## config.mk

```make
export PLATFORM = asap7
export DESIGN_NAME = mem_port_arbiter_flat
export DESIGN_NICKNAME = d
export VERILOG_FILES = /design/src/rtl/mem_port_arbiter_pkg.sv /design/src/rtl/mem_port_arbiter_if.sv /design/src/rtl/mem_port_arbiter_fifo.sv /design/src/rtl/mem_port_arbiter.sv /design/src/flat_wrapper.sv
export SDC_FILE = /design/constraint.sdc
export NUM_CORES = 1
export LEC_CHECK = 0
export BUFFER_PORTS_ARGS = -buffer_cell BUFx3_ASAP7_75t_R
export CORE_UTILIZATION = 46
export CORNER = TC
export CTS_CLUSTER_SIZE = 30
export DETAILED_ROUTE_END_ITERATION = 16
export GPL_ROUTABILITY_DRIVEN = 0
export GPL_TIMING_DRIVEN = 0
export PLACE_DENSITY = 0.95
export SLEW_MARGIN = 0
export SYNTH_ARGS = -nofsm -noshare
export SYNTH_HDL_FRONTEND = slang
export SYNTH_HIERARCHICAL = 1
export SYNTH_MINIMUM_KEEP_SIZE = 0
export SYNTH_SLANG_ARGS = --single-unit
```

## constraint.sdc

```tcl
# times in ps, capacitances in fF
create_clock -name clk -period 867 [get_ports clk]
set_input_delay 43.35 -clock clk [delete_from_list [all_inputs] [get_ports clk]]
set_output_delay 43.35 -clock clk [all_outputs]
set_load 3 [all_outputs]
```

## src/rtl/mem_port_arbiter_pkg.sv

```systemverilog
// Shared types and default sizing for the memory port arbiter.
// The response-tracking struct is sized from the package defaults.
// Keep the top-level parameter overrides in step with these values.
package mem_port_arbiter_pkg;

  localparam int MEM_ARB_N_PORTS    = 2;
  localparam int MEM_ARB_RESP_DEPTH = 4;
  localparam int MEM_ARB_RLEN_W     = 5;
  localparam int MEM_ARB_ID_W       = (MEM_ARB_N_PORTS > 1) ? $clog2(MEM_ARB_N_PORTS) : 1;

  // The arbiter is either free to pick a port or held on the port it already granted.
  typedef enum logic {
    ARB_IDLE   = 1'b0,
    ARB_LOCKED = 1'b1
  } arb_state_e;

  // One in-flight read burst: who asked for it and how many beats remain after the first.
  typedef struct packed {
    logic [MEM_ARB_ID_W-1:0]   id;
    logic [MEM_ARB_RLEN_W-1:0] rlen;
  } mem_arb_resp_t;

endpackage

```

## src/rtl/mem_port_arbiter_if.sv

```systemverilog
// Bus bundle between the requesters, the arbiter and the external memory port.
// The arbiter uses the slave view; requesters and the memory model use the master view.
interface mem_port_arbiter_if
  import mem_port_arbiter_pkg::*;
#(
  parameter int N_PORTS = MEM_ARB_N_PORTS,
  parameter int RLEN_W  = MEM_ARB_RLEN_W
);

  // Requester side
  logic [N_PORTS-1:0]             req_request;
  logic [N_PORTS-1:0][29:0]       req_addr;
  logic [N_PORTS-1:0]             req_rnw;
  logic [N_PORTS-1:0][RLEN_W-1:0] req_rlen;
  logic [N_PORTS-1:0][31:0]       req_wdata;
  logic [N_PORTS-1:0][3:0]        req_wbe;
  logic [N_PORTS-1:0]             req_ack;
  logic [N_PORTS-1:0]             req_rvalid;
  logic [31:0]                    req_rdata;

  // Memory side
  logic                           mem_request;
  logic [29:0]                    mem_addr;
  logic                           mem_rnw;
  logic [RLEN_W-1:0]              mem_rlen;
  logic [31:0]                    mem_wdata;
  logic [3:0]                     mem_wbe;
  logic                           mem_ack;
  logic                           mem_rvalid;
  logic [31:0]                    mem_rdata;
  logic                           write_outstanding;
  logic [N_PORTS-1:0]             port_write_outstanding;

  modport slave (
    input  req_request, req_addr, req_rnw, req_rlen, req_wdata, req_wbe,
    output req_ack, req_rvalid, req_rdata,
    output mem_request, mem_addr, mem_rnw, mem_rlen, mem_wdata, mem_wbe,
    input  mem_ack, mem_rvalid, mem_rdata, write_outstanding,
    output port_write_outstanding
  );

  modport master (
    output req_request, req_addr, req_rnw, req_rlen, req_wdata, req_wbe,
    input  req_ack, req_rvalid, req_rdata,
    input  mem_request, mem_addr, mem_rnw, mem_rlen, mem_wdata, mem_wbe,
    output mem_ack, mem_rvalid, mem_rdata, write_outstanding,
    input  port_write_outstanding
  );

endinterface

```

## src/rtl/mem_port_arbiter_fifo.sv

```systemverilog
// Small synchronous FIFO holding the outstanding read bursts in issue order.
// A push and a pop in the same cycle are both honoured, including when full.
module mem_port_arbiter_fifo #(
  parameter int DATA_W = 8,
  parameter int DEPTH  = 4
) (
  input  logic              clk,
  input  logic              rst,
  input  logic              push,
  input  logic              pop,
  input  logic [DATA_W-1:0] data_in,
  output logic [DATA_W-1:0] data_out,
  output logic              empty,
  output logic              full
);

  localparam int PTR_W = $clog2(DEPTH);

  logic [DATA_W-1:0] mem [DEPTH];
  logic [PTR_W-1:0]  wr_ptr;
  logic [PTR_W-1:0]  rd_ptr;
  logic [PTR_W:0]    count;

  // Storage write.
  // NOTE: the data array has no reset; the pointers and count define which entries are valid,
  // so clearing the array would only add reset fan-out.
  always_ff @(posedge clk) begin
    if (push) mem[wr_ptr] <= data_in;
  end

  // Pointer and occupancy tracking.
  always_ff @(posedge clk) begin
    if (rst) begin
      wr_ptr <= '0;
      rd_ptr <= '0;
      count  <= '0;
    end else begin
      if (push) wr_ptr <= wr_ptr + 1'b1;
      if (pop)  rd_ptr <= rd_ptr + 1'b1;
      case ({push, pop})
        2'b10:   count <= count + 1'b1;
        2'b01:   count <= count - 1'b1;
        default: count <= count;
      endcase
    end
  end

  assign data_out = mem[rd_ptr];
  assign empty    = (count == '0);
  assign full     = (count == (PTR_W+1)'(DEPTH));

endmodule

```

## src/rtl/mem_port_arbiter.sv

```systemverilog
// Round-robin arbiter sharing one memory port between N requesters.
// A grant that is not accepted immediately is held until mem_ack; read bursts are
// queued in issue order so returning beats are steered to the port that asked.
module mem_port_arbiter
  import mem_port_arbiter_pkg::*;
#(
  parameter int N_PORTS    = MEM_ARB_N_PORTS,
  parameter int RESP_DEPTH = MEM_ARB_RESP_DEPTH,
  parameter int RLEN_W     = MEM_ARB_RLEN_W
) (
  input logic               clk,
  input logic               rst,
  mem_port_arbiter_if.slave bus
);

  typedef logic [MEM_ARB_ID_W-1:0] id_t;

  arb_state_e         state;
  arb_state_e         state_next;
  id_t                lock_id;
  id_t                lock_id_next;
  id_t                prio_ptr;
  logic [N_PORTS-1:0] eligible;
  logic               pick_valid;
  id_t                pick_id;
  logic               gnt_valid;
  id_t                gnt_id;
  logic               accept;
  logic [N_PORTS-1:0] wr_set;
  logic [N_PORTS-1:0] wr_flag;

  logic               resp_push;
  logic               resp_pop;
  logic               resp_empty;
  logic               resp_full;
  mem_arb_resp_t      resp_in;
  mem_arb_resp_t      resp_head;
  logic [RLEN_W-1:0]  beat_cnt;
  logic               beat_ok;
  logic               last_beat;

  // A read can only be granted while the response queue has room; writes always can.
  // The queue's full flag is registered, so a pop this cycle does not help a read this cycle.
  always_comb begin
    for (int p = 0; p < N_PORTS; p++) begin
      eligible[p] = bus.req_request[p] & (~bus.req_rnw[p] | ~resp_full);
    end
  end

  // Round-robin priority encoder: first eligible port at or after prio_ptr.
  always_comb begin
    id_t cand;
    // NOTE: every combinational output gets a default before any branch, otherwise a path
    // that skips the assignment infers a latch.
    pick_valid = 1'b0;
    pick_id    = '0;
    cand       = '0;
    for (int i = 0; i < N_PORTS; i++) begin
      cand = id_t'((int'(prio_ptr) + i) % N_PORTS);
      if (!pick_valid && eligible[cand]) begin
        pick_valid = 1'b1;
        pick_id    = cand;
      end
    end
  end

  // Grant FSM: IDLE grants the encoder's choice; LOCKED holds the same port until accepted.
  always_comb begin
    state_next   = state;
    lock_id_next = lock_id;
    gnt_valid    = 1'b0;
    gnt_id       = pick_id;
    case (state)
      ARB_IDLE: begin
        gnt_valid = pick_valid;
        gnt_id    = pick_id;
        if (pick_valid && !bus.mem_ack) begin
          state_next   = ARB_LOCKED;
          lock_id_next = pick_id;
        end
      end
      ARB_LOCKED: begin
        gnt_valid = 1'b1;
        gnt_id    = lock_id;
        if (bus.mem_ack) state_next = ARB_IDLE;
      end
      default: state_next = ARB_IDLE;
    endcase
    if (rst) gnt_valid = 1'b0;
  end

  // Drive the granted port's fields downstream and return the acknowledge to it.
  always_comb begin
    bus.mem_request = gnt_valid;
    bus.mem_addr    = bus.req_addr[gnt_id];
    bus.mem_rnw     = bus.req_rnw[gnt_id];
    bus.mem_rlen    = bus.req_rlen[gnt_id];
    bus.mem_wdata   = bus.req_wdata[gnt_id];
    bus.mem_wbe     = bus.req_wbe[gnt_id];
    accept          = gnt_valid & bus.mem_ack;
    bus.req_ack     = '0;
    if (accept) bus.req_ack[gnt_id] = 1'b1;
    wr_set = bus.mem_rnw ? '0 : bus.req_ack;
  end

  // State register, lock owner and round-robin pointer.
  // NOTE: sequential state uses non-blocking assignments so every register samples the
  // pre-edge values, independent of statement order.
  always_ff @(posedge clk) begin
    if (rst) begin
      state    <= ARB_IDLE;
      lock_id  <= '0;
      prio_ptr <= '0;
    end else begin
      state   <= state_next;
      lock_id <= lock_id_next;
      if (accept) prio_ptr <= (gnt_id == id_t'(N_PORTS - 1)) ? '0 : gnt_id + 1'b1;
    end
  end

  // Queue every accepted read; the head entry owns the beats currently returning.
  always_comb begin
    resp_in      = '0;
    resp_in.id   = gnt_id;
    resp_in.rlen = bus.req_rlen[gnt_id];
  end

  assign resp_push = accept & bus.mem_rnw;
  assign beat_ok   = bus.mem_rvalid & ~resp_empty & ~rst;
  assign last_beat = beat_ok && (beat_cnt == resp_head.rlen);
  assign resp_pop  = last_beat;

  mem_port_arbiter_fifo #(
    .DATA_W ($bits(mem_arb_resp_t)),
    .DEPTH  (RESP_DEPTH)
  ) u_resp_fifo (
    .clk      (clk),
    .rst      (rst),
    .push     (resp_push),
    .pop      (resp_pop),
    .data_in  (resp_in),
    .data_out (resp_head),
    .empty    (resp_empty),
    .full     (resp_full)
  );

  // Steer each beat to the owner of the oldest outstanding burst.
  always_comb begin
    bus.req_rvalid = '0;
    if (beat_ok) bus.req_rvalid[resp_head.id] = 1'b1;
  end

  assign bus.req_rdata = bus.mem_rdata;

  // Count beats within the head burst; wrap to zero when its last beat arrives.
  always_ff @(posedge clk) begin
    if (rst)          beat_cnt <= '0;
    else if (beat_ok) beat_cnt <= last_beat ? '0 : beat_cnt + 1'b1;
  end

  // Remember which ports wrote since write_outstanding last dropped.
  always_ff @(posedge clk) begin
    if (rst) wr_flag <= '0;
    else     wr_flag <= wr_set | (wr_flag & {N_PORTS{bus.write_outstanding | (|wr_set)}});
  end

  assign bus.port_write_outstanding = wr_flag & {N_PORTS{bus.write_outstanding}};

  // A beat with no burst outstanding means the downstream side lost track of us.
  a_no_orphan_beat: assert property (@(posedge clk) disable iff (rst) !(bus.mem_rvalid && resp_empty));

endmodule

```

## src/flat_wrapper.sv

```systemverilog
// flat-port wrapper written by rule: the top's interface ports become plain ports
module mem_port_arbiter_flat import mem_port_arbiter_pkg::*;
#(
  parameter int N_PORTS    = MEM_ARB_N_PORTS,
  parameter int RESP_DEPTH = MEM_ARB_RESP_DEPTH,
  parameter int RLEN_W     = MEM_ARB_RLEN_W
)
  (clk, rst, bus_req_request, bus_req_addr, bus_req_rnw, bus_req_rlen, bus_req_wdata, bus_req_wbe, bus_req_ack, bus_req_rvalid, bus_req_rdata, bus_mem_request, bus_mem_addr, bus_mem_rnw, bus_mem_rlen, bus_mem_wdata, bus_mem_wbe, bus_mem_ack, bus_mem_rvalid, bus_mem_rdata, bus_write_outstanding, bus_port_write_outstanding);
  mem_port_arbiter_if #(.N_PORTS(N_PORTS), .RLEN_W(RLEN_W)) bus_i ();
  input logic clk;
  input logic rst;
  input wire logic [$bits(bus_i.req_request)-1:0] bus_req_request;
  input wire logic [$bits(bus_i.req_addr)-1:0] bus_req_addr;
  input wire logic [$bits(bus_i.req_rnw)-1:0] bus_req_rnw;
  input wire logic [$bits(bus_i.req_rlen)-1:0] bus_req_rlen;
  input wire logic [$bits(bus_i.req_wdata)-1:0] bus_req_wdata;
  input wire logic [$bits(bus_i.req_wbe)-1:0] bus_req_wbe;
  output wire logic [$bits(bus_i.req_ack)-1:0] bus_req_ack;
  output wire logic [$bits(bus_i.req_rvalid)-1:0] bus_req_rvalid;
  output wire logic [$bits(bus_i.req_rdata)-1:0] bus_req_rdata;
  output wire logic [$bits(bus_i.mem_request)-1:0] bus_mem_request;
  output wire logic [$bits(bus_i.mem_addr)-1:0] bus_mem_addr;
  output wire logic [$bits(bus_i.mem_rnw)-1:0] bus_mem_rnw;
  output wire logic [$bits(bus_i.mem_rlen)-1:0] bus_mem_rlen;
  output wire logic [$bits(bus_i.mem_wdata)-1:0] bus_mem_wdata;
  output wire logic [$bits(bus_i.mem_wbe)-1:0] bus_mem_wbe;
  input wire logic [$bits(bus_i.mem_ack)-1:0] bus_mem_ack;
  input wire logic [$bits(bus_i.mem_rvalid)-1:0] bus_mem_rvalid;
  input wire logic [$bits(bus_i.mem_rdata)-1:0] bus_mem_rdata;
  input wire logic [$bits(bus_i.write_outstanding)-1:0] bus_write_outstanding;
  output wire logic [$bits(bus_i.port_write_outstanding)-1:0] bus_port_write_outstanding;
  assign bus_i.req_request = bus_req_request;
  assign bus_i.req_addr = bus_req_addr;
  assign bus_i.req_rnw = bus_req_rnw;
  assign bus_i.req_rlen = bus_req_rlen;
  assign bus_i.req_wdata = bus_req_wdata;
  assign bus_i.req_wbe = bus_req_wbe;
  assign bus_req_ack = bus_i.req_ack;
  assign bus_req_rvalid = bus_i.req_rvalid;
  assign bus_req_rdata = bus_i.req_rdata;
  assign bus_mem_request = bus_i.mem_request;
  assign bus_mem_addr = bus_i.mem_addr;
  assign bus_mem_rnw = bus_i.mem_rnw;
  assign bus_mem_rlen = bus_i.mem_rlen;
  assign bus_mem_wdata = bus_i.mem_wdata;
  assign bus_mem_wbe = bus_i.mem_wbe;
  assign bus_i.mem_ack = bus_mem_ack;
  assign bus_i.mem_rvalid = bus_mem_rvalid;
  assign bus_i.mem_rdata = bus_mem_rdata;
  assign bus_i.write_outstanding = bus_write_outstanding;
  assign bus_port_write_outstanding = bus_i.port_write_outstanding;
  mem_port_arbiter #(.N_PORTS(N_PORTS), .RESP_DEPTH(RESP_DEPTH), .RLEN_W(RLEN_W)) u_core (.clk(clk), .rst(rst), .bus(bus_i));
endmodule
```

## Word-level counts from Yosys, hierarchy flattened

Memory sizes are Yosys's and may differ from the RTL's. A register that Yosys moved wholly into a read port is not among the register bits.
Index checks and enable logic that the tools add are counted.

- Memory bits (read-only): 0
- Word-level logic and storage cells: 93
- Bits in latches: 0
- Bits in registers: 17
- Output and inout bits: 111
- Bits in writable memories: 24
- Memories: 1

Memory list:

| memory | depth | width | rd ports | clocked after memory_dff | wr ports | line | text |
|---|---|---|---|---|---|---|---|
| u_core.u_resp_fifo.mem | 4 | 6 | 1 | 1 | 1 | mem_port_arbiter_fifo.sv:19 | `logic [DATA_W-1:0] mem [DEPTH];` |

- Eq/ne operators: 4
- Divide/modulo/power cells: 0
- Bitwise gates (word level): 18
- Shifts and indexed selects: 0
- Reductions and logical operators: 11
- Add/subtract/negate cells: 7
- $mul: 0
- $lt $le $gt $ge: 6
- Multiplexer cells: 38

Operators by type and width:

| operator | count |
|---|---|
| 2-to-1 mux 32 bit | 2 |
| 2-to-1 mux 30 bit | 2 |
| 2-to-1 mux 1 bit | 18 |
| 2-to-1 mux 5 bit | 3 |
| 2-to-1 mux 2 bit | 5 |
| < comparator 1 x 2 -> 1 bit, second input constant | 4 |
| 2-to-1 mux 4 bit | 2 |
| AND 1 bit | 6 |
| inverter 1 bit | 6 |
| case mux 1 bit (2 select lines) | 3 |
| case mux 3 bit (2 select lines) | 1 |
| adder 5 x 1 -> 5 bit, second input constant | 1 |
| == test 5 bit | 1 |
| logical AND 1 bit | 5 |
| adder 2 x 1 -> 2 bit, second input constant | 2 |
| AND 2 bit | 2 |
| adder 3 x 1 -> 3 bit, second input constant | 1 |
| == test 3 bit, second input constant | 1 |
| logical NOT 3 bit | 1 |
| OR 1 bit | 3 |
| subtractor 3 x 1 -> 3 bit, second input constant | 1 |
| adder 1 bit, second input constant | 2 |
| demux 1 bit (select 1 bit) | 2 |
| == test 2 x 1 -> 1 bit, second input constant | 1 |
| other kinds (7) | 9 |

## Depth between registers and ports, before layout

Gate-level depths: netlist (run 1).

- Depth in word-level cells: 21
- Depth in mapped cells: 13
- Mapped depth without buffers: 11

## By module

Netlist (run 1), hierarchy kept.

By module, submodules not included:

| module | cells an instance | area each (um2) | instances | sequential area each (um2) |
|---|---|---|---|---|
| mem_port_arbiter | 271 | 27.512 | 1 | 2.916 |
| mem_port_arbiter_fifo | 171 | 22.512 | 1 | 9.623 |

## Worst setup path after synthesis (run 1)

No wires, ideal clock.

- Path kind: register -> register
- Start: register (tool-made name)
- End: register u_core.u_resp_fifo.count[2]
- Cell stages (with the launch flop): 14
- Data arrival time: 368.0 ps
- Buffers on the path: 3
- Period minus slack after synthesis: 385.0 ps
- Path slack: 482.0 ps
- Cell sequence: DFFHQNx1 > BUFx6f > BUFx6f > NAND2x1 > OA211x2 > AO21x1 > XOR2x2 > AND4x1 > AND3x1 > BUFx3 > INVx1 > OR4x2 > NAND2x1 > AO21x2

RTL lines:

| item | line | text |
|---|---|---|
| to (signal assigned) | mem_port_arbiter_fifo.sv:41 | `2'b10: count <= count + 1'b1;` |
| to (signal assigned) | mem_port_arbiter_fifo.sv:42 | `2'b01: count <= count - 1'b1;` |
| to (signal assigned) | mem_port_arbiter_fifo.sv:43 | `default: count <= count;` |
| to (decl) | mem_port_arbiter_fifo.sv:22 | `logic [PTR_W:0] count;` |

## Worst setup path after layout (run 1)

- Start: register u_core.u_resp_fifo.count[1]
- End: output bus_mem_rlen[0]

- Longest elaborated chain between the ends: 13

RTL lines:

| item | line | text |
|---|---|---|
| == test 3 bit * | mem_port_arbiter_fifo.sv:50 | `assign full = (count == (PTR_W+1)'(DEPTH));` |
| via u_core.resp_full | mem_port_arbiter.sv:35 | `logic resp_full;` |
| inverter 1 bit * | mem_port_arbiter.sv:46 | `eligible[p] = bus.req_request[p] & (~bus.req_rnw[p] \| ~resp_full);` |
| OR 1 bit | mem_port_arbiter.sv:46 |  |
| AND 1 bit | mem_port_arbiter.sv:46 |  |
| 2-to-1 mux 1 bit (implied by the code) (2 in series) | mem_port_arbiter.sv:60 | `if (!pick_valid && eligible[cand]) begin` |
| 2-to-1 mux 1 bit | mem_port_arbiter.sv:60 |  |
| logical NOT 1 bit | mem_port_arbiter.sv:60 |  |
| logical AND 1 bit | mem_port_arbiter.sv:60 |  |
| 2-to-1 mux 1 bit * | mem_port_arbiter.sv:60 |  |
| case mux 1 bit (2 select lines) * | mem_port_arbiter.sv:73 | `case (state)` |
| via u_core.gnt_id | mem_port_arbiter.sv:27 | `id_t gnt_id;` |
| 2-to-1 mux 5 bit (implied by the code) * (2 in series) | mem_port_arbiter.sv:97 | `bus.mem_rlen = bus.req_rlen[gnt_id];` |
| to (decl) | flat_wrapper.sv:24 | `output wire logic [$bits(bus_i.mem_rlen)-1:0] bus_mem_rlen;` |

Mark *: on every way through the listed nets, which the timed path passes. The rest lies on a longest branch. The select of a mux whose other input is x is not followed.

==> results.txt, run 1 <==
overall power: 0.221 mW
maxcap violations: 0
CTS tree: done
Post-Route Setup TNS: 0 ps
critical path peak fanout: 13
Synth async-reset ratio: 0%
share of cells above drive strength 1: 70.8%
Tmin final: 433 ps
clock skew: 6.33 ps
initial DRC count: 69
Tightest Pin Transition: 64.3 ps
I/O pin count: 294
Synth cell types: 33
vias per cell: 6.12
total detailed-routing wirelength: 1500 µm
GRT overflow: 0
H-Tree Depth: 2
final setup fails: 0
Critical Setup Path Class: reg2out
Power Density: 2920 nW/µm²
Layout area overhead: 51.6%
main area contributors after synthesis: DFFHQNx1, AND2x2, AO21x2
share of the synthesized area in the top cell type: 25.1%
worst rel slew slack: 79.9%
WL per Instance: 1.90 µm
sequential fraction of the synthesis area: 25.1%
critical hold path startpoint: bus_mem_ack
LEAKAGE: 77.3 nW
FF+latch count, synth: 43
cts hold-fix bufs: 1
via count: 4819
ys flop type: DFFHQNx1
total CTS buffers: 5
post-route ant nets: 0
Skew-Pair Late Insertion Delay: 57 ps
first-pass GRT wire length: 2340 µm
DRT Pass-1 Iters: 3
Worst EP arrival: 390 ps
worst slack, placed: 460 ps
die footprint: 154 µm²
Synth top cells by count: AND2x2, AO21x1, AO21x2, DFFHQNx1, BUFx2
most common cell in the netlist: AND2x2
Root Buffer: BUFx2
Setup Buffers After CTS: 0
cell count of the worst hold path: 3
DRC: 0
synth warn: 34
post-synthesis cell area: 50.0 µm²
port buffer count: 261
Die W: 12.4 µm
largest net degree at the start of global routing: 15
final period utilization: 49.9%
maximum vdd drop: 1.33 mV
Hold Crit Class: in2reg
Die Y: 12.4 µm
hold path endpoint: u_core/state
worst reg2reg path endpoint: u_core/u_resp_fifo/count[2]
row count: 38
number of global-route vias before repair: 5108
Final Worst Setup Slack: 434 ps
f_max: 2.31 GHz
clock tree buffer depth: 2
crit path capture type: output pin
post-cts gate resize count: 0
Mapped Cells: 442
Initial Util: 47.0%
Final Hold Vio Count: 0
reg2reg path depth: 11
reg-to-reg setup timing slack: 449 ps
post-synth net total: 625
ANT cells: 0
HPWL Detailed: 1340 µm
CP Launch Type: flop
Critical Path RT: 824 ps
Nets: 894
Yosys top cell by area: DFFHQNx1
WHS: 5.71 ps
GRT Resource Usage Total: 11.7%
clock sink count: 43
status: finished clean
Avg Cell Area, Syn: 0.113 µm²
core area: 106 µm²
clock-pin slew on the worst setup and hold paths: 44 ps
RSZ-0062 raised after global routing: false
Slew Limit Fails: 0
worst max-delay path, cell delays in order, from the launching register on:
cell and delay [ps]:
DFFHQNx1 80, AND3x1 42, NAND2x1 11, OA211x2 40
AOI21x1 27, INVx2 14, BUFx6f 24, BUFx12f 24
AO21x1 32, BUFx3 28
metal layers:
metal	wire, µm	track usage [%]	vias to the layer above
M2	429	19.3	2273
M3	668	23.0	420
M4	256	9.16	165
M7	0	0	-
M1	-	-	1961
M5	148	6.48	0
M6	0	0	0
cells in the final DEF (no fill, tap or decap), drive strengths merged:
master,n
OA21,8
AOI22,1
XNOR2,4
BUF,325
NOR2,33
AO211,1
AND3,17
AND2,88
XOR2,4
OA211,8
OR4,4
AND4,2
INV,36
AO21,107
OAI21,3
DFFHQN,43
AO22,1
NAND2,12
AOI21,3
OA22,3
OR2,1
OA31,1
NOR3,1
OR5,1
OR3,5
flip-flops by register name, summed over array words and instances (netlist names), named ones only:
name                       flops
u_core/wr_flag                 2
u_core/u_resp_fifo/rd_ptr      2
u_core/u_resp_fifo/mem        24
u_core/u_resp_fifo/wr_ptr      2
u_core/u_resp_fifo/count       3
u_core/prio_ptr                1
u_core/beat_cnt                5
u_core/state                   1
u_core/lock_id                 1
worst max-delay path by stage:
| stage | start | slack, ps | cells after the start | endpoint |
|---|---|---|---|---|
| final | u_core/u_resp_fifo/count[1] | 434 | 9 | bus_mem_rlen[0] |
| after global placement | flop | 464 | 11 | u_core/u_resp_fifo/count[2] |
| after CTS | u_core/u_resp_fifo/count[1] | 435 | 9 | bus_mem_rlen[0] |
| after global routing | u_core/u_resp_fifo/count[1] | 414 | 9 | bus_mem_rlen[0] |
| after floorplan | flop | 482 | 13 | u_core/u_resp_fifo/count[2] |
| after detailed placement | flop | 460 | 11 | u_core/u_resp_fifo/count[2] |
cell families (layout without fill, tap and decap cells):
family                 count (synthesis)  after routing  share of synthesized area, %
AND/OR/NAND/NOR                      164            164                          30.0
buffers and inverters                 91            361                          14.9
flip-flops                            43             43                          25.1
XOR/XNOR                               8              8                          2.56
AO/OA/AOI/OAI                        136            136                          27.4
where the power goes:
group / internal, mW / switching (mW) / total [mW] / leakage [nW]
clock network: 0.00930 / 0.0204 / 0.0297 / 0.708
registers: 0.0717 / 0.00675 / 0.0785 / 9.51
logic: 0.0682 / 0.0446 / 0.113 / 67.0
per-stage QoR:
| stage | util (%) | cell area, µm² | instances |
|---|---|---|---|
| after global routing | 71.3 | 75.8 | 788 |
| final | 71.3 | 75.8 | 788 |
| after CTS | 71.3 | 75.8 | 788 |
| after detailed placement | 70.6 | 75.1 | 779 |
| after floorplan | - | 50.0 | 442 |
| after global placement | 70.6 | 75.1 | 779 |
cell type report:
cell class	count	area (µm²)
buffer	57	5.89
sequential	43	12.5
timing repair buffer	262	22.9
multi-input combinational	308	30.0
fill	577	30.6
inverter	34	1.57
clock buffer	6	0.481
clock inverter	2	0.190
tap	76	2.22
Power figures use the tool's default switching activity.
==> run 2, diff against run 1 <==
Settings changed: CORE_UTILIZATION 46 to 39, PLACE_DENSITY 0.95 to 0.9.
Clock period 867 ps to 380 ps, I/O delays scaled along.
==> results.txt, run 2 (synthesis gave the netlist of run 1 again) <==
Die Y: 13.3 µm
status: complete, but fails checks
Die W: 13.3 µm
critical path peak fanout: 5
most common cell after layout, fill and taps aside: BUFx3
crit path buf inv count: 5
CP cell instances: INVx1, AND3x4, AND2x4, OA211x2, AOI21x1, BUFx6f, BUFx12f, BUFx12f, AND2x2, AO21x2, BUFx6f
Initial Util: 40.0%
final setup fails: 73
GRT Resource Usage Total: 11.7%
ANT cells: 0
Fill cells: 558
commonest cells after routing, fill and taps aside: BUFx3, BUFx6f, AND2x2
Largest regs: u_core/u_resp_fifo/mem x24, u_core/beat_cnt x5, u_core/u_resp_fifo/count x3
RSZ-0062 raised after global routing: true
port buffer count: 261
Critical Setup Path Class: reg2out
switching power: 0.179 mW
total CTS buffers: 5
largest net degree at the start of global routing: 15
H-Tree Depth: 2
total detailed-routing wirelength: 1760 µm
Skew-Pair Late Insertion Delay: 58 ps
violated checks: negative setup slack
number of global-route vias before repair: 5458
initial DRC count: 61
core area: 125 µm²
max FFs per register: 24
CP delay by family, top: buffers and inverters
sw frac: 30.9%
worst rel slew slack: 80.5%
Layout area overhead: 75.2%
Power Density: 6590 nW/µm²
f_max: 2.57 GHz
Tmin final: 389 ps
maximum vdd drop: 3.65 mV
Largest Register: u_core/u_resp_fifo/mem
Root Buffer: BUFx4
post-route ant nets: 0
first-pass GRT wire length: 2670 µm
clock-pin slew on the worst setup and hold paths: 27 ps
max incr delay on CP: 60 ps
maxcap violations: 0
via count: 5189
Clk pwr share: 14.7%
Sequential Power Share: 31.0%
Post-Route Setup TNS: -454 ps
CTS tree: done
crit path capture type: output pin
critical path's slowest cell: DFFHQNx1
Final Hold Vio Count: 0
Internal Power: 0.399 mW
worst slack, placed: -22.9 ps
WL per Instance: 2.12 µm
row count: 41
DRC: 0
Core Util, Final: 70.2%
Worst EP arrival: 370 ps
clock tree buffer depth: 2
clock sink count: 43
share of cells above drive strength 1: 73.3%
Nets: 930
CP Launch Type: flop
die footprint: 178 µm²
clock skew: 3.31 ps
Final Worst Setup Slack: -9.45 ps
Comb power frac: 54.3%
DRT Pass-1 Iters: 3
HPWL Detailed: 1360 µm
Hold Crit Class: in2reg
Slew Limit Fails: 0
I/O pin count: 294
Tightest Pin Transition: 62.4 ps
GRT overflow: 0
LEAKAGE: 99.7 nW
vias per cell: 6.25
final period utilization: 102%
Critical Path RT: 361 ps
run 2: worst paths after layout:
path,startpoint,to,slack [ps],cells past startpoint
worst min register to register,u_core/wr_flag[0],u_core/wr_flag[0],69,2
worst min-delay path,bus_write_outstanding,u_core/wr_flag[1],2,3
worst max-delay path,u_core/u_resp_fifo/count[2],bus_mem_addr[26],-9,11
worst max register to register,u_core/u_resp_fifo/count[2],u_core/u_resp_fifo/mem[0][3],-4,14
run 2: metal layers:
layer	global-route usage, %	wire length (µm)	up-vias
M1	-	-	2033
M6	0	0	0
M4	8.57	258	174
M7	0	0	-
M2	20.3	526	2528
M3	22.7	815	454
M5	6.15	163	0
run 2: worst register-to-register path: cells and delay by family, from the launching register on:
family / cells / stage delay (ps)
AOI/OAI and AO/OA: 4 / 83
and+or+nand+nor: 5 / 118
buffers and inverters: 5 / 111
DFF: 1 / 61
run 2: metrics by stage:
| stage | cell area [µm²] | hold slack (ps) | power, mW | cells |
|---|---|---|---|---|
| floorplan | 50.0 | 13.7 | 0.348 | 442 |
| global placement | 75.3 | 36.6 | 0.440 | 785 |
| detailed placement | 75.3 | 38.1 | 0.443 | 785 |
| CTS | 85.6 | 0.681 | 0.569 | 825 |
| global route | 87.7 | 0.384 | 0.594 | 830 |
| finish | 87.7 | 2.06 | 0.578 | 830 |
run 2: power by group through the flow:
stage | clock [mW] | combinational (mW) | sequential [mW]
finish | 0.0850 | 0.313 | 0.179
CTS | 0.0850 | 0.305 | 0.179
global placement | 0 | 0.255 | 0.185
floorplan | 0 | 0.165 | 0.184
global route | 0.0892 | 0.324 | 0.180
detailed placement | 0 | 0.258 | 0.185
run 2: timing repair:
item                                   CTS  global route
pin swaps                                3             4
endpoints found under the hold margin    6             0
gates cloned                             8             2
setup endpoints to repair               84            99
gates resized for setup                117            25
setup buffers                           20             3
hold buffers                             4             0
run 2: area by class of cell:
class,instances,area (µm²),share of cell area (%)
tap,82,2.39,2.73
multi-input combinational,308,32.0,36.5
buffer,57,7.79,8.88
inverter,34,1.62,1.85
clock inverter,2,0.175,0.200
timing repair buffer,298,30.4,34.7
sequential,43,12.5,14.3
clock buffer,6,0.714,0.815
==> run 3, diff against run 2 <==
Settings changed: CORE_UTILIZATION 39 to 30, PLACE_DENSITY 0.9 to 0.74.
==> results.txt, run 3 (synthesis gave the netlist of run 1 again) <==
status: complete, but fails checks
violated checks: negative setup slack
cell count after placement: 797
final period utilization: 101%
Tightest Pin Transition: 61.6 ps
HPWL Detailed: 1230 µm
WHS: 2.31 ps
crit path launch: u_core/u_resp_fifo/count[2]
Layout area overhead: 57.6%
WL M2: 512 µm
Worst EP arrival: 364 ps
DRT Pass-1 Iters: 2
Storage cell area: 12.6 µm²
Root Buffer: BUFx4
multi-input combinational cell area: 30.2 µm²
worst rel slew slack: 80.7%
core area: 163 µm²
port buffer count: 261
Die Y: 14.9 µm
total CTS buffers: 5
overall power: 0.523 mW
most common cell after layout, fill and taps aside: BUFx3
post-route ant nets: 0
Slew Limit Fails: 0
Critical Path RT: 361 ps
die footprint: 222 µm²
Final Hold Vio Count: 0
share of cells above drive strength 1: 72.3%
Die W: 14.9 µm
total detailed-routing wirelength: 1460 µm
non-filler instance count after layout: 823
M4 wire len: 194 µm
LEAKAGE: 82.6 nW
via count: 4817
CP Launch Type: flop
max FFs per register: 24
clock-pin slew on the worst setup and hold paths: 25 ps
clock skew: 3.25 ps
Largest regs: u_core/u_resp_fifo/mem x24, u_core/beat_cnt x5, u_core/u_resp_fifo/count x3
row count: 47
critical path peak fanout: 10
Initial Util: 30.7%
number of global-route vias before repair: 4869
I/O pin count: 294
GRT overflow: 0
Hold Crit Class: in2reg
critical hold path startpoint: bus_write_outstanding
largest net degree at the start of global routing: 14
Power Density: 6630 nW/µm²
vias per cell: 5.85
Largest Register: u_core/u_resp_fifo/mem
final setup fails: 10
GRT Resource Usage Total: 7.75%
f_max: 2.61 GHz
H-Tree Depth: 2
initial DRC count: 119
clock sink count: 43
crit path capture type: output pin
top sig layer: M5
clock tree buffer depth: 2
Tmin final: 383 ps
routed length on M3: 605 µm
commonest cells after routing, fill and taps aside: BUFx3, AND2x2, AO21x2
Skew-Pair Late Insertion Delay: 56 ps
WL per Instance: 1.77 µm
maxcap violations: 0
CTS tree: done
maximum vdd drop: 2.08 mV
Final Worst Setup Slack: -2.60 ps
ANT cells: 0
RSZ-0062 raised after global routing: true
first-pass GRT wire length: 2280 µm
Fill cells: 876
DRC: 0
Critical Setup Path Class: reg2out
Nets: 912
-- run 3: final timing paths --
| check | end | slack [ps] | cells after the start |
|---|---|---|---|
| hold / removal | u_core/wr_flag[1] | 2 | 3 |
| setup / recovery | bus_mem_addr[28] | -3 | 10 |
| setup reg to reg | u_core/u_resp_fifo/count[2] | 4 | 13 |
| hold reg to reg | flop | 68 | 2 |
-- run 3: area by class of cell --
cell class / instances / share of cell area (%)
Timing Repair Buffer: 280 / 31.1
Multi-Input combinational cell: 308 / 38.4
Sequential cell: 43 / 15.9
Buffer: 57 / 7.99
Clock buffer: 7 / 1.05
Tap cell: 94 / 3.48
Inverter: 34 / 2.05
-- run 3: repair_timing --
| action | 4_1_cts | 5_1_grt |
|---|---|---|
| resized for setup | 11 | 6 |
| setup buffers | 8 | 6 |
| endpoints found under the hold margin | 6 | 0 |
| gates cloned | 0 | 1 |
| setup endpoints to repair | 90 | 82 |
| pin swaps | 0 | 3 |
| hold buffers | 4 | 0 |
-- run 3: critical path, stage by stage, from the launching register on --
cell	delay, ps
DFFHQNx1	56
INVx1	18
AND3x4	32
AND2x4	19
OA211x2	29
AOI21x1	21
BUFx6f	31
BUFx6f	26
AND2x2	21
AO21x2	25
BUFx3	21
-- run 3: where the power goes --
group | switching (mW) | leakage (nW) | total [mW] | internal (mW)
sequential | 0.0146 | 9.56 | 0.179 | 0.164
combinational | 0.102 | 72.0 | 0.262 | 0.159
clock | 0.0425 | 1.04 | 0.0822 | 0.0397
total | 0.159 | 82.6 | 0.523 | 0.363
-- run 3: routing by layer --
metal | track usage [%] | vias up
M7 | 0 | -
M6 | 0 | 0
M5 | 4.77 | 0
M4 | 4.69 | 167
M3 | 13.4 | 375
M2 | 15.7 | 2279
M1 | - | 1996
-- run 3: through the flow --
stage,worst slack (ps),util (%),setup TNS (ps),instance area [µm²]
5_1_grt,-18.5,48.3,-1068,78.8
4_1_cts,-4.62,47.8,-12.3,77.9
3_3_place_gp,-22.2,46.4,-110,75.6
2_1_floorplan,-0.165,-,-0.165,50.0
3_5_place_dp,-23.1,46.4,-115,75.6
6_report,-2.60,48.3,-10.4,78.8
